`src/rtl/corr_accum_dump.sv`:
```
// corr_accum_dump: windowed saturating integrator for correlation products.
// Sums CORR_LEN signed products per window and dumps sum/flag/index on AXIS.
//
// Ports:
//   clk, sync_reset              clock, synchronous active-high reset
//   s_axis_tvalid/tdata/tready   48-bit product input (low IN_WIDTH bits used)
//   threshold                    unsigned |sum| threshold, sampled at window close
//   m_axis_tvalid/tready         dump handshake
//   m_axis_tdata                 signed saturated window sum
//   m_axis_tuser                 |sum| >= threshold
//   m_axis_tindex                window number, wraps modulo 2^IDX_WIDTH
module corr_accum_dump #(
    parameter int IN_WIDTH  = 18,
    parameter int ACC_WIDTH = 32,
    parameter int CORR_LEN  = 64,
    parameter int IDX_WIDTH = 16
) (
    input  logic                 clk,
    input  logic                 sync_reset,
    input  logic                 s_axis_tvalid,
    input  logic [47:0]          s_axis_tdata,
    output logic                 s_axis_tready,
    input  logic [ACC_WIDTH-2:0] threshold,
    output logic                 m_axis_tvalid,
    output logic [ACC_WIDTH-1:0] m_axis_tdata,
    output logic                 m_axis_tuser,
    output logic [IDX_WIDTH-1:0] m_axis_tindex,
    input  logic                 m_axis_tready
);

    localparam int CNT_W = $clog2(CORR_LEN);
    localparam logic [CNT_W-1:0] LAST = CNT_W'(CORR_LEN - 1);
    localparam int SUM_W =
        ((IN_WIDTH > ACC_WIDTH) ? IN_WIDTH : ACC_WIDTH) + 1;

    localparam logic signed [SUM_W-1:0] MAX_S =
        {{(SUM_W-ACC_WIDTH+1){1'b0}}, {(ACC_WIDTH-1){1'b1}}};
    localparam logic signed [SUM_W-1:0] MIN_S =
        {{(SUM_W-ACC_WIDTH+1){1'b1}}, {(ACC_WIDTH-1){1'b0}}};

    logic signed [ACC_WIDTH-1:0] acc_q, acc_d;
    logic [CNT_W-1:0]            cnt_q, cnt_d;
    logic [IDX_WIDTH-1:0]        win_q, win_d;
    logic                        dvld_q, dvld_d;
    logic [ACC_WIDTH-1:0]        ddata_q, ddata_d;
    logic                        duser_q, duser_d;
    logic [IDX_WIDTH-1:0]        didx_q, didx_d;

    logic signed [IN_WIDTH-1:0]  x_in;
    logic signed [ACC_WIDTH-1:0] base;
    logic signed [SUM_W-1:0]     sum_w;
    logic signed [ACC_WIDTH-1:0] sat;
    logic [ACC_WIDTH-1:0]        mag;
    logic                        above;
    logic                        accept;
    logic                        close;
    logic                        unused_hi;

    assign unused_hi = ^s_axis_tdata[47:IN_WIDTH];
    assign x_in = s_axis_tdata[IN_WIDTH-1:0];

    // The first product of a window replaces the running sum.
    assign base  = (cnt_q == '0) ? '0 : acc_q;
    assign sum_w = SUM_W'(base) + SUM_W'(x_in);

    always_comb begin
        sat = sum_w[ACC_WIDTH-1:0];
        if (sum_w > MAX_S) begin
            sat = MAX_S[ACC_WIDTH-1:0];
        end else if (sum_w < MIN_S) begin
            sat = MIN_S[ACC_WIDTH-1:0];
        end
    end

    // Unsigned negate: the most-negative value maps to 2^(ACC_WIDTH-1).
    assign mag   = sat[ACC_WIDTH-1] ? (~sat + ACC_WIDTH'(1)) : sat;
    assign above = (mag >= {1'b0, threshold});

    // Only the window-closing product needs the dump register, so
    // mid-window products keep flowing while a dump is held.
    assign s_axis_tready = ~dvld_q | m_axis_tready | (cnt_q != LAST);

    assign accept = s_axis_tvalid & s_axis_tready;
    assign close  = accept & (cnt_q == LAST);

    always_comb begin
        acc_d   = acc_q;
        cnt_d   = cnt_q;
        win_d   = win_q;
        dvld_d  = dvld_q;
        ddata_d = ddata_q;
        duser_d = duser_q;
        didx_d  = didx_q;

        if (dvld_q & m_axis_tready) begin
            dvld_d = 1'b0;
        end

        if (accept) begin
            acc_d = sat;
            cnt_d = cnt_q + CNT_W'(1);
        end

        // A close on the handshake cycle overrides the clear above.
        if (close) begin
            cnt_d   = '0;
            win_d   = win_q + IDX_WIDTH'(1);
            dvld_d  = 1'b1;
            ddata_d = sat;
            duser_d = above;
            didx_d  = win_q;
        end
    end

    always_ff @(posedge clk) begin
        if (sync_reset) begin
            acc_q   <= '0;
            cnt_q   <= '0;
            win_q   <= '0;
            dvld_q  <= 1'b0;
            ddata_q <= '0;
            duser_q <= 1'b0;
            didx_q  <= '0;
        end else begin
            acc_q   <= acc_d;
            cnt_q   <= cnt_d;
            win_q   <= win_d;
            dvld_q  <= dvld_d;
            ddata_q <= ddata_d;
            duser_q <= duser_d;
            didx_q  <= didx_d;
        end
    end

    assign m_axis_tvalid = dvld_q;
    assign m_axis_tdata  = ddata_q;
    assign m_axis_tuser  = duser_q;
    assign m_axis_tindex = didx_q;

endmodule
```
`config.mk`:
```
export PLATFORM = ihp-sg13g2
export DESIGN_NAME = corr_accum_dump
export DESIGN_NICKNAME = d
export VERILOG_FILES = /design/src/rtl/corr_accum_dump.sv
export SDC_FILE = /design/constraint.sdc
export NUM_CORES = 1
export LEC_CHECK = 0
export BUFFER_PORTS_ARGS = -buffer_cell sg13g2_buf_2
export CAP_MARGIN = 20
export CORE_MARGIN = 17
export CORE_UTILIZATION = 30
export CTS_CLUSTER_SIZE = 6
export DETAILED_ROUTE_END_ITERATION = 10
export GPL_TIMING_DRIVEN = 0
export MAX_ROUTING_LAYER = Metal4
export PLACE_DENSITY = 0.43
export SETUP_SLACK_MARGIN = 0.02
export SKIP_LAST_GASP = 1
export SYNTH_ARGS = -nofsm -noshare
export SYNTH_HDL_FRONTEND = slang
export SYNTH_SLANG_ARGS = --single-unit
```
`constraint.sdc`:
```
create_clock -name clk -period 6.45 [get_ports clk]
set_input_delay 0.645 -clock clk [delete_from_list [all_inputs] [get_ports clk]]
set_output_delay 0.645 -clock clk [all_outputs]
set_load 0.02 [all_outputs]
```
==> results.md, run 1 <==
* DP HPWL at 47,610 µm
* Slowest CP cell: nor4_1
* Post-layout util at 35.38%
* PostCTS Resize Cnt at 0
* DR vias/cell at 6.245
* Mapped Cells at 1,409
* Starting Density at 30.34%
* Failing checks: max-fanout violations
* Most frequent cells in the layout: nor2_1, buf_1, nand2_1
* Placed Cells at 1,673
* Sequential fraction of the synthesis area at 29.44%
* R2R Path End: m_axis_tuser$_SDFFE_PP0P_
* DRC violations left at 0
* Vias in the first global route at 10,840
* Status: complete, but fails checks
* Data arrival, critical path at 5030 ps
* Worst stage delay on the critical path at 340 ps
* Post-CTS setup buffers at 0
* Cts hold-fix bufs at 0
* Yosys reg bits at 104
* WL per Instance at 33.33 µm
* Pin count of the biggest net entering global routing at 17
* Tapcell Cnt at 0
* Max-fanout violation count at 1
* I/O Buffers at 91
* Measured slew at the worst slew-check pin at 696.5 ps
* Min-delay src: m_axis_tindex[7]$_SDFFE_PP0P_
* Post-route ant nets at 0
* Via count at 10,600
* Hold Crit Depth at 2
* First-pass GRT wire length at 82,720 µm
* Die area at 0.07517 mm²
* Fmax at 0.2064 GHz
* Crit path max-delay family: buffers and inverters
* Crit end category: register
* Core Area at 0.05704 mm²
* Clock-pin slew on the worst setup and hold paths at 30 ps
* Leading cell type in the layout, fill and taps excluded: nor2_1
* Total track usage at 13.54%
* Routed WL at 56,590 µm
* DRT iter0 DRCs at 611
* Num CTS Buffers at 17
* DP Worst Slack at 1533 ps
* Worst Reg2Reg Path Length in Cells at 25
* Fin cells at 1,698
* Synth-to-layout area growth at 16.61%
* Clock skew at 5.500 ps
* Reg2reg start: cnt_q[0]$_SDFFE_PP0P_
* Skew-Pair Late Insertion Delay at 310 ps
* # IOs at 134
* Avg Cell Area, Syn at 12.28 µm²
* Crit-path max FO at 8
* CP Class: register to register
* Worst Setup Start Kind: register
* WP buf/inv at 11
* Cell variety after synth at 35
* First-pass iteration count of the detailed router at 5
* Layout filler cell count at 3,948
* Finish-stage setup viols at 0
* GP Congestion at 0.6414
* Synthesized area at 0.01730 mm²
* Placement Rows at 63
* Fin nets at 1,775
* Final Hold Viols at 0
* Max Slew Vio Count at 0
* Yosys warnings at 1
* Leak Pwr at 2342 nW
* Slew Limit Headroom at 72.22%
* CTS tree: done
* Pwr/cell area at 98.69 mW/mm²
* Most frequent CP cell: buf_1
* Hold Crit Class: register to register
* Antenna diode instance count at 0
* Htree depth at 4
* Setup slack, reg-to-reg at 1600 ps
* Max-cap violations at 0
* Final TNS setup at 0 ps
* Worst EP required at 6630 ps
* Part of the cycle the worst path needs at 75.13%
* CTS Buffer Depth at 2
* Overflow after GRT at 0
* Chip Width at 274.2 µm
* CTS root buf: buf_8
* Worst Hold Path EP: m_axis_tindex[7]$_SDFFE_PP0P_
* Peak supply drop at 0.001676 V
* Initial antenna violation count at 0
* Share of layout cells above drive strength 1 at 9.364%
* Vert. Die Dim at 274.2 µm
* Tmin final at 4846 ps
* Setup slack after layout at 1604 ps
* Clk sinks at 104
* RSZ-0062 raised after global routing: false
## registers in the layout, indices dropped and copies added (netlist names)
name	count
acc_q	32
m_axis_tdata	32
m_axis_tindex	16
win_q	16
cnt_q	6
m_axis_tuser	1
m_axis_tvalid	1
## tightest hold or removal path: stages (launching register included)
cell	delay, ps
dfrbpq_1	170
nand2_1	30
a21oi_1	50
## synth_stat cells, drive strengths merged
cell | number | area share [%]
nor3 | 70 | 3.7
nand4 | 27 | 1.7
nor2 | 244 | 10
tiehi | 1 | 0.042
a22oi | 21 | 1.3
a221oi | 27 | 2.3
or2 | 29 | 1.5
xor2 | 23 | 1.9
and4 | 10 | 0.84
and3 | 27 | 2.0
o21ai | 90 | 4.7
nor2b | 16 | 0.84
nor4 | 33 | 2.8
nand2b | 19 | 1.0
nand3 | 44 | 2.3
nand2 | 138 | 5.8
dfrbpq | 104 | 29
mux2 | 26 | 2.7
and2 | 21 | 1.1
buf | 133 | 6.2
inv | 64 | 2.0
nand3b | 8 | 0.59
xnor2 | 41 | 3.4
a21o | 26 | 1.9
or3 | 18 | 1.3
a21oi | 138 | 7.3
or4 | 11 | 0.92
## cells by family (layout without fill, tap and decap cells)
group,after synthesis,after routing,share of synthesized area [%]
AND/OR/NAND/NOR,715,715,36.62
AO/OA/AOI/OAI,302,302,17.54
buffers and inverters,197,383,8.252
flip-flops,104,104,29.44
XOR/XNOR,64,64,5.369
multiplexers,26,26,2.737
other,1,104,0.04194
## metal layers
| metal | wire length, µm | GRT usage [%] | vias to the layer above |
|---|---|---|---|
| Metal4 | 2107 | 0.1307 | 0 |
| Metal1 | - | - | 5359 |
| Metal3 | 27260 | 17.15 | 292 |
| Metal5 | 0 | - | - |
| Metal2 | 27220 | 22.37 | 4953 |
## how the worst max path moves through the flow
stage	startpoint	end	slack, ps	cells after the start
after floorplan	s_axis_tdata[11]	m_axis_tuser$_SDFFE_PP0P_	2880	24
after global placement	cnt_q[0]$_SDFFE_PP0P_	m_axis_tuser$_SDFFE_PP0P_	1910	19
after detailed placement	cnt_q[0]$_SDFFE_PP0P_	m_axis_tuser$_SDFFE_PP0P_	1530	25
after CTS	cnt_q[0]$_SDFFE_PP0P_	m_axis_tuser$_SDFFE_PP0P_	1510	25
after global routing	cnt_q[0]$_SDFFE_PP0P_	m_axis_tuser$_SDFFE_PP0P_	1200	25
final	cnt_q[0]$_SDFFE_PP0P_	m_axis_tuser$_SDFFE_PP0P_	1600	25
## where the power goes
group / switching [W] / internal [W] / total (W)
clock network: 0.000216 / 0.000375 / 0.000594
registers: 0.00000523 / 0.000893 / 0.000898
logic: 0.000327 / 0.000172 / 0.000500
## cell type report
type	instances	area [µm²]	share of cell area (%)
Clock inverter	8	43.55	0.2158
Multi-Input combinational cell	1107	10770	53.39
Sequential cell	104	5095	25.25
Buffer	133	1080	5.350
Inverter	64	348.4	1.726
Clock buffer	17	749.3	3.714
Tie cell	104	754.8	3.741
Timing Repair Buffer	161	1334	6.609
## stage by stage
step                      power, W  hold slack, ps  area [µm²]
after CTS                 0.001999           303.1       20180
final                     0.001991           296.9       20180
after floorplan           0.001237           273.2       18050
after global placement    0.001382           288.8       18880
after global routing      0.002079           313.9       20180
after detailed placement  0.001399           293.3       19390
No activity file was read; power rests on OpenSTA's default activity.
==> run 2: changes to the inputs <==
Settings changed: PLACE_DENSITY 0.43 to 0.45.
Clock period 6.45 ns to 3.91 ns, I/O delays scaled along.
==> run 2 against run 1 <==
- the flow still finishes with violations (max-fanout violations)
- largest cell class unchanged
- critical path type unchanged
- highest routed layer unchanged
- total power increased by 70%
- wire length increased by 0.96%
- critical endpoint unchanged
- via count increased by 3.8%
==> results.md, run 2 (synthesis results as in run 1) <==
* Hold Crit Class: register to register
* DRC violations left at 0
* Fin nets at 1,868
* CTS tree: done
* Finished Cell Area at 0.02143 mm²
* Max-fanout violation count at 1
* Clk sinks at 104
* Starting Density at 30.34%
* Vert. Die Dim at 274.2 µm
* DR vias/cell at 6.149
* CTS root buf: buf_8
* Crit end category: register
* Core Area at 0.05704 mm²
* Worst hold slack at 294.8 ps
* Skew-Pair Late Insertion Delay at 320 ps
* Slew Limit Headroom at 77.69%
* Share of layout cells above drive strength 1 at 13.40%
* Internal power at 0.002449 W
* Logic pwr share at 27.1%
* Final Hold Viols at 0
* Pwr/cell area at 157.7 mW/mm²
* Data arrival, critical path at 3840 ps
* Most frequent cells in the layout: nor2_1, buf_1, nand2_1
* Total track usage at 13.53%
* Leading cell type in the layout, fill and taps excluded: nor2_1
* Chip Width at 274.2 µm
* Max-cap violations at 0
* Switching pwr at 0.0009278 W
* Fin cells at 1,791
* Worst Setup Start Kind: register
* DRT iter0 DRCs at 775
* Initial antenna violation count at 0
* Layout filler cell count at 3,884
* Placed Cells at 1,673
* Vias in the first global route at 10,900
* WL per Instance at 31.90 µm
* CP Class: register to register
* Failing checks: max-fanout violations
* Antenna diode instance count at 0
* Sequential group share of total power at 43.9%
* Num CTS Buffers at 17
* # IOs at 134
* Post-DP Area at 0.01939 mm²
* RSZ-0062 raised after global routing: true
* Post-route ant nets at 0
* Die area at 0.07517 mm²
* First-pass iteration count of the detailed router at 5
* Clock skew at 22.78 ps
* CTS Buffer Depth at 2
* Switching Share at 27.45%
* Clock-pin slew on the worst setup and hold paths at 30 ps
* Placement Rows at 63
* Register area at 0.005106 mm²
* Leak Pwr at 2288 nW
* Part of the cycle the worst path needs at 94.50%
* Routed WL at 57,140 µm
* Max Slew Vio Count at 0
* Synth-to-layout area growth at 23.85%
* Via count at 11,010
* Tmin final at 3695 ps
* Htree depth at 4
* Clock Power Share at 28.9%
* Finish-stage setup viols at 0
* DP HPWL at 46,970 µm
* Pin count of the biggest net entering global routing at 17
* Crit-path max FO at 8
* Final TNS setup at 0 ps
* Worst EP required at 4060 ps
* Fmax at 0.2706 GHz
* Peak supply drop at 0.003325 V
* First-pass GRT wire length at 82,500 µm
* Cts hold-fix bufs at 0
* Tapcell Cnt at 0
* GP Congestion at 0.6485
* I/O Buffers at 91
* Status: complete, but fails checks
* Measured slew at the worst slew-check pin at 559.3 ps
* Multi-input logic area at 0.01093 mm²
* Overflow after GRT at 0
-- run 2: changes by cell type in the layout (fill, tap and decap cells not counted), moves of 6 or more --
cell / before / now
buf_4: 5 / 12
a21oi_2: 3 / 10
buf_2: 116 / 134
dfrbpq_1: 104 / 98
dfrbpq_2: 0 / 6
nor2_2: 0 / 8
a21oi_1: 135 / 128
nor2_1: 244 / 236
nor3_2: 0 / 6
buf_8: 3 / 23
nor3_1: 70 / 64
buf_1: 171 / 219
-- run 2: layout make-up --
class                      count  share of cell area, %
multi-input combinational   1107                  51.01
sequential                   104                  23.82
timing repair buffer         262                  11.17
buffer                       125                  5.156
tie                          104                  3.522
clock buffer                  17                  3.496
inverter                      64                  1.625
clock inverter                 8                 0.2032
-- run 2: worst paths after layout --
kind	startpoint	endpoint	slack, ps	depth (start not counted)
max	acc_q[24]$_SDFFE_PP0P_	m_axis_tuser$_SDFFE_PP0P_	210	24
min	m_axis_tindex[0]$_SDFFE_PP0P_	m_axis_tindex[0]$_SDFFE_PP0P_	290	2
max reg2reg	acc_q[24]$_SDFFE_PP0P_	m_axis_tuser$_SDFFE_PP0P_	210	24
min reg2reg	m_axis_tindex[0]$_SDFFE_PP0P_	m_axis_tindex[0]$_SDFFE_PP0P_	290	2
-- run 2: per-layer routing --
layer	GRT usage [%]	vias to the layer above	wire length [µm]
Metal5	-	-	0
Metal4	0.3011	0	2123
Metal3	16.54	307	26720
Metal2	22.92	5142	28300
Metal1	-	5563	-
-- run 2: what timing repair did --
action | 4_1_cts | 5_1_grt
setup endpoints to repair | 1 | 1
pin swaps | 21 | 47
resized for setup | 34 | 71
setup buffers | 27 | 74
-- run 2: critical path, stage by stage (launching register included) --
cell      delay, ps
dfrbpq_1        170
buf_1            70
buf_1           170
nor4_2          240
a21oi_1         170
nand4_1         100
and4_1          210
and2_1          120
buf_8            80
a221oi_1        100
nor4_2          220
and3_1          190
buf_8            90
nand3_1          90
buf_4           110
buf_8            80
or4_1           220
buf_8           100
o21ai_1         100
mux2_2          150
a22oi_1          90
a221oi_1        230
a21oi_1         110
o21ai_1         170
nand4_1         160
-- run 2: metrics by stage --
step | total power [W] | util (%) | setup slack [ps]
after floorplan | 0.002040 | - | 592.4
after global placement | 0.002272 | 33.09 | -471.6
after detailed placement | 0.002304 | 33.99 | -868.7
after CTS | 0.003328 | 35.99 | 21.98
after global routing | 0.003533 | 37.57 | -58.96
final | 0.003379 | 37.57 | 215.0
-- run 2: power groups by stage --
stage               Clock (W)  Combinational [W]  Sequential (W)
floorplan                   0           0.000547         0.00149
global placement            0           0.000777         0.00150
detailed placement          0           0.000808         0.00150
CTS                   0.00100           0.000844         0.00148
global route          0.00104            0.00101         0.00148
finish               0.000978           0.000917         0.00148
==> run 3: changes to the inputs <==
Settings changed: CELL_PAD_IN_SITES_DETAIL_PLACEMENT set to 0, CELL_PAD_IN_SITES_GLOBAL_PLACEMENT set to 1, PLACE_DENSITY 0.45 to 0.57.
==> run 3 against run 2 <==
- highest routed layer unchanged
- flip-flop and latch count unchanged
- the run still ends with max-fanout violations unresolved
- final area grew 0.15%
- critical path type unchanged
- register-to-register slack lost 50 ps
==> results.md, run 3 (synthesis results as in run 1) <==
* Clk sinks at 104
* Chip Width at 274.2 µm
* Tapcell Cnt at 0
* CTS root buf: buf_8
* Max-cap violations at 0
* Tmin final at 3746 ps
* # IOs at 134
* Pin count of the biggest net entering global routing at 17
* Slowest CP cell: or4_1
* Post-route ant nets at 0
* Slew Limit Headroom at 80.98%
* WL per Instance at 31.95 µm
* Most frequent CP cell: buf_8
* Measured slew at the worst slew-check pin at 476.9 ps
* Peak supply drop at 0.002973 V
* Part of the cycle the worst path needs at 95.81%
* DP HPWL at 47,350 µm
* Worst hold slack at 294.9 ps
* Fin nets at 1,887
* Core Area at 0.05704 mm²
* Vias in the first global route at 10,820
* First-pass GRT wire length at 82,560 µm
* Crit-path max FO at 8
* Overflow after GRT at 0
* Layout filler cell count at 3,896
* Reg2reg start: cnt_q[2]$_SDFFE_PP0P_
* Cts hold-fix bufs at 0
* Data arrival, critical path at 3930 ps
* Post-layout util at 37.63%
* DR vias/cell at 6.109
* Vert. Die Dim at 274.2 µm
* DRC violations left at 0
* Starting Density at 30.34%
* Worst Setup Start Kind: register
* Clock-pin slew on the worst setup and hold paths at 30 ps
* Via count at 11,060
* Share of layout cells above drive strength 1 at 13.26%
* Pwr/cell area at 157.8 mW/mm²
* Leading cell type in the layout, fill and taps excluded: nor2_1
* Routed WL at 57,830 µm
* Launch point of the worst path: cnt_q[2]$_SDFFE_PP0P_
* Crit end category: register
* I/O Buffers at 91
* Status: complete, but fails checks
* Hold Crit Class: register to register
* Fmax at 0.2669 GHz
* Failing checks: max-fanout violations
* Num CTS Buffers at 17
* Htree depth at 4
* Antenna diode instance count at 0
* Initial antenna violation count at 0
* Worst EP required at 4090 ps
* CTS tree: done
* Finish-stage setup viols at 0
* Most frequent cells in the layout: nor2_1, buf_1, buf_2
* Final Hold Viols at 0
* Total track usage at 13.52%
* Die area at 0.07517 mm²
* DRT iter0 DRCs at 759
* Max Slew Vio Count at 0
* First-pass iteration count of the detailed router at 5
* CP Class: register to register
* Leak Pwr at 2280 nW
* RSZ-0062 raised after global routing: true
* Skew-Pair Late Insertion Delay at 300 ps
* Placement Rows at 63
* Max-fanout violation count at 1
* Synth-to-layout area growth at 24.04%
* CTS Buffer Depth at 2
* Worst stage delay on the critical path at 240 ps
* Clock skew at 5.204 ps
* GP Congestion at 0.6623
* Min-delay src: win_q[3]$_SDFFE_PP0P_
[run 3: cell types whose count changed in the layout (fill, tap and decap cells not counted), moves of 3 or more]
cell	delta
a21oi_1	-3
dfrbpq_2	-3
buf_1	+16
buf_4	+5
a21oi_2	+3
buf_2	+9
dfrbpq_1	+3
buf_8	-12
[run 3: area by class of cell]
type                       instances  area, µm²  area share [%]
multi-input combinational       1107      10940           50.95
clock inverter                     8      43.55          0.2029
timing repair buffer             276       2380           11.09
sequential                       104       5100           23.76
tie                              104      754.8           3.516
buffer                           130       1150           5.359
inverter                          64      350.2           1.631
clock buffer                      17      749.3           3.491
[run 3: final timing paths]
path	to	slack [ps]	cells past startpoint
worst max register to register	m_axis_tuser$_SDFFE_PP0P_	160	28
worst max-delay path	m_axis_tuser$_SDFFE_PP0P_	160	28
worst min register to register	m_axis_tindex[3]$_SDFFE_PP0P_	290	2
worst min-delay path	m_axis_tindex[3]$_SDFFE_PP0P_	290	2
[run 3: power by group]
part           internal, W  switching [W]
sequential         0.00147     0.00000821
clock             0.000619       0.000359
combinational     0.000353       0.000572
total              0.00245       0.000939
[run 3: what timing repair did]
action | in CTS | in global routing
pin swaps | 19 | 36
setup buffers | 21 | 94
gates resized for setup | 34 | 61
endpoints found under the setup margin | 1 | 1
[run 3: through the flow]
step / power (W) / std cells / setup TNS, ps / setup WS [ps] / area [µm²]
4_1_cts: 0.003326 / 1719 / 0 / 24.30 / 20460
2_1_floorplan: 0.002040 / 1512 / 0 / 592.4 / 18050
3_5_place_dp: 0.002311 / 1673 / -948.8 / -948.8 / 19390
6_report: 0.003388 / 1810 / 0 / 163.6 / 21460
3_3_place_gp: 0.002281 / 1603 / -544.6 / -544.6 / 18880
5_1_grt: 0.003537 / 1810 / -37.55 / -37.55 / 21460
[run 3: per-layer routing]
metal | share of wire, % | wire [µm] | GRT usage (%)
Metal4 | 3.6 | 2093 | 0
Metal3 | 46 | 26860 | 16.62
Metal5 | 0 | 0 | -
Metal2 | 50 | 28870 | 23.10
[run 3: worst max-delay path: cells and delay by family (launching register included)]
family          cells  cell delay [ps]
compound gates      4              500
buf+inv            11              980
flops               1              180
mux                 1              220
simple gates       12             1740
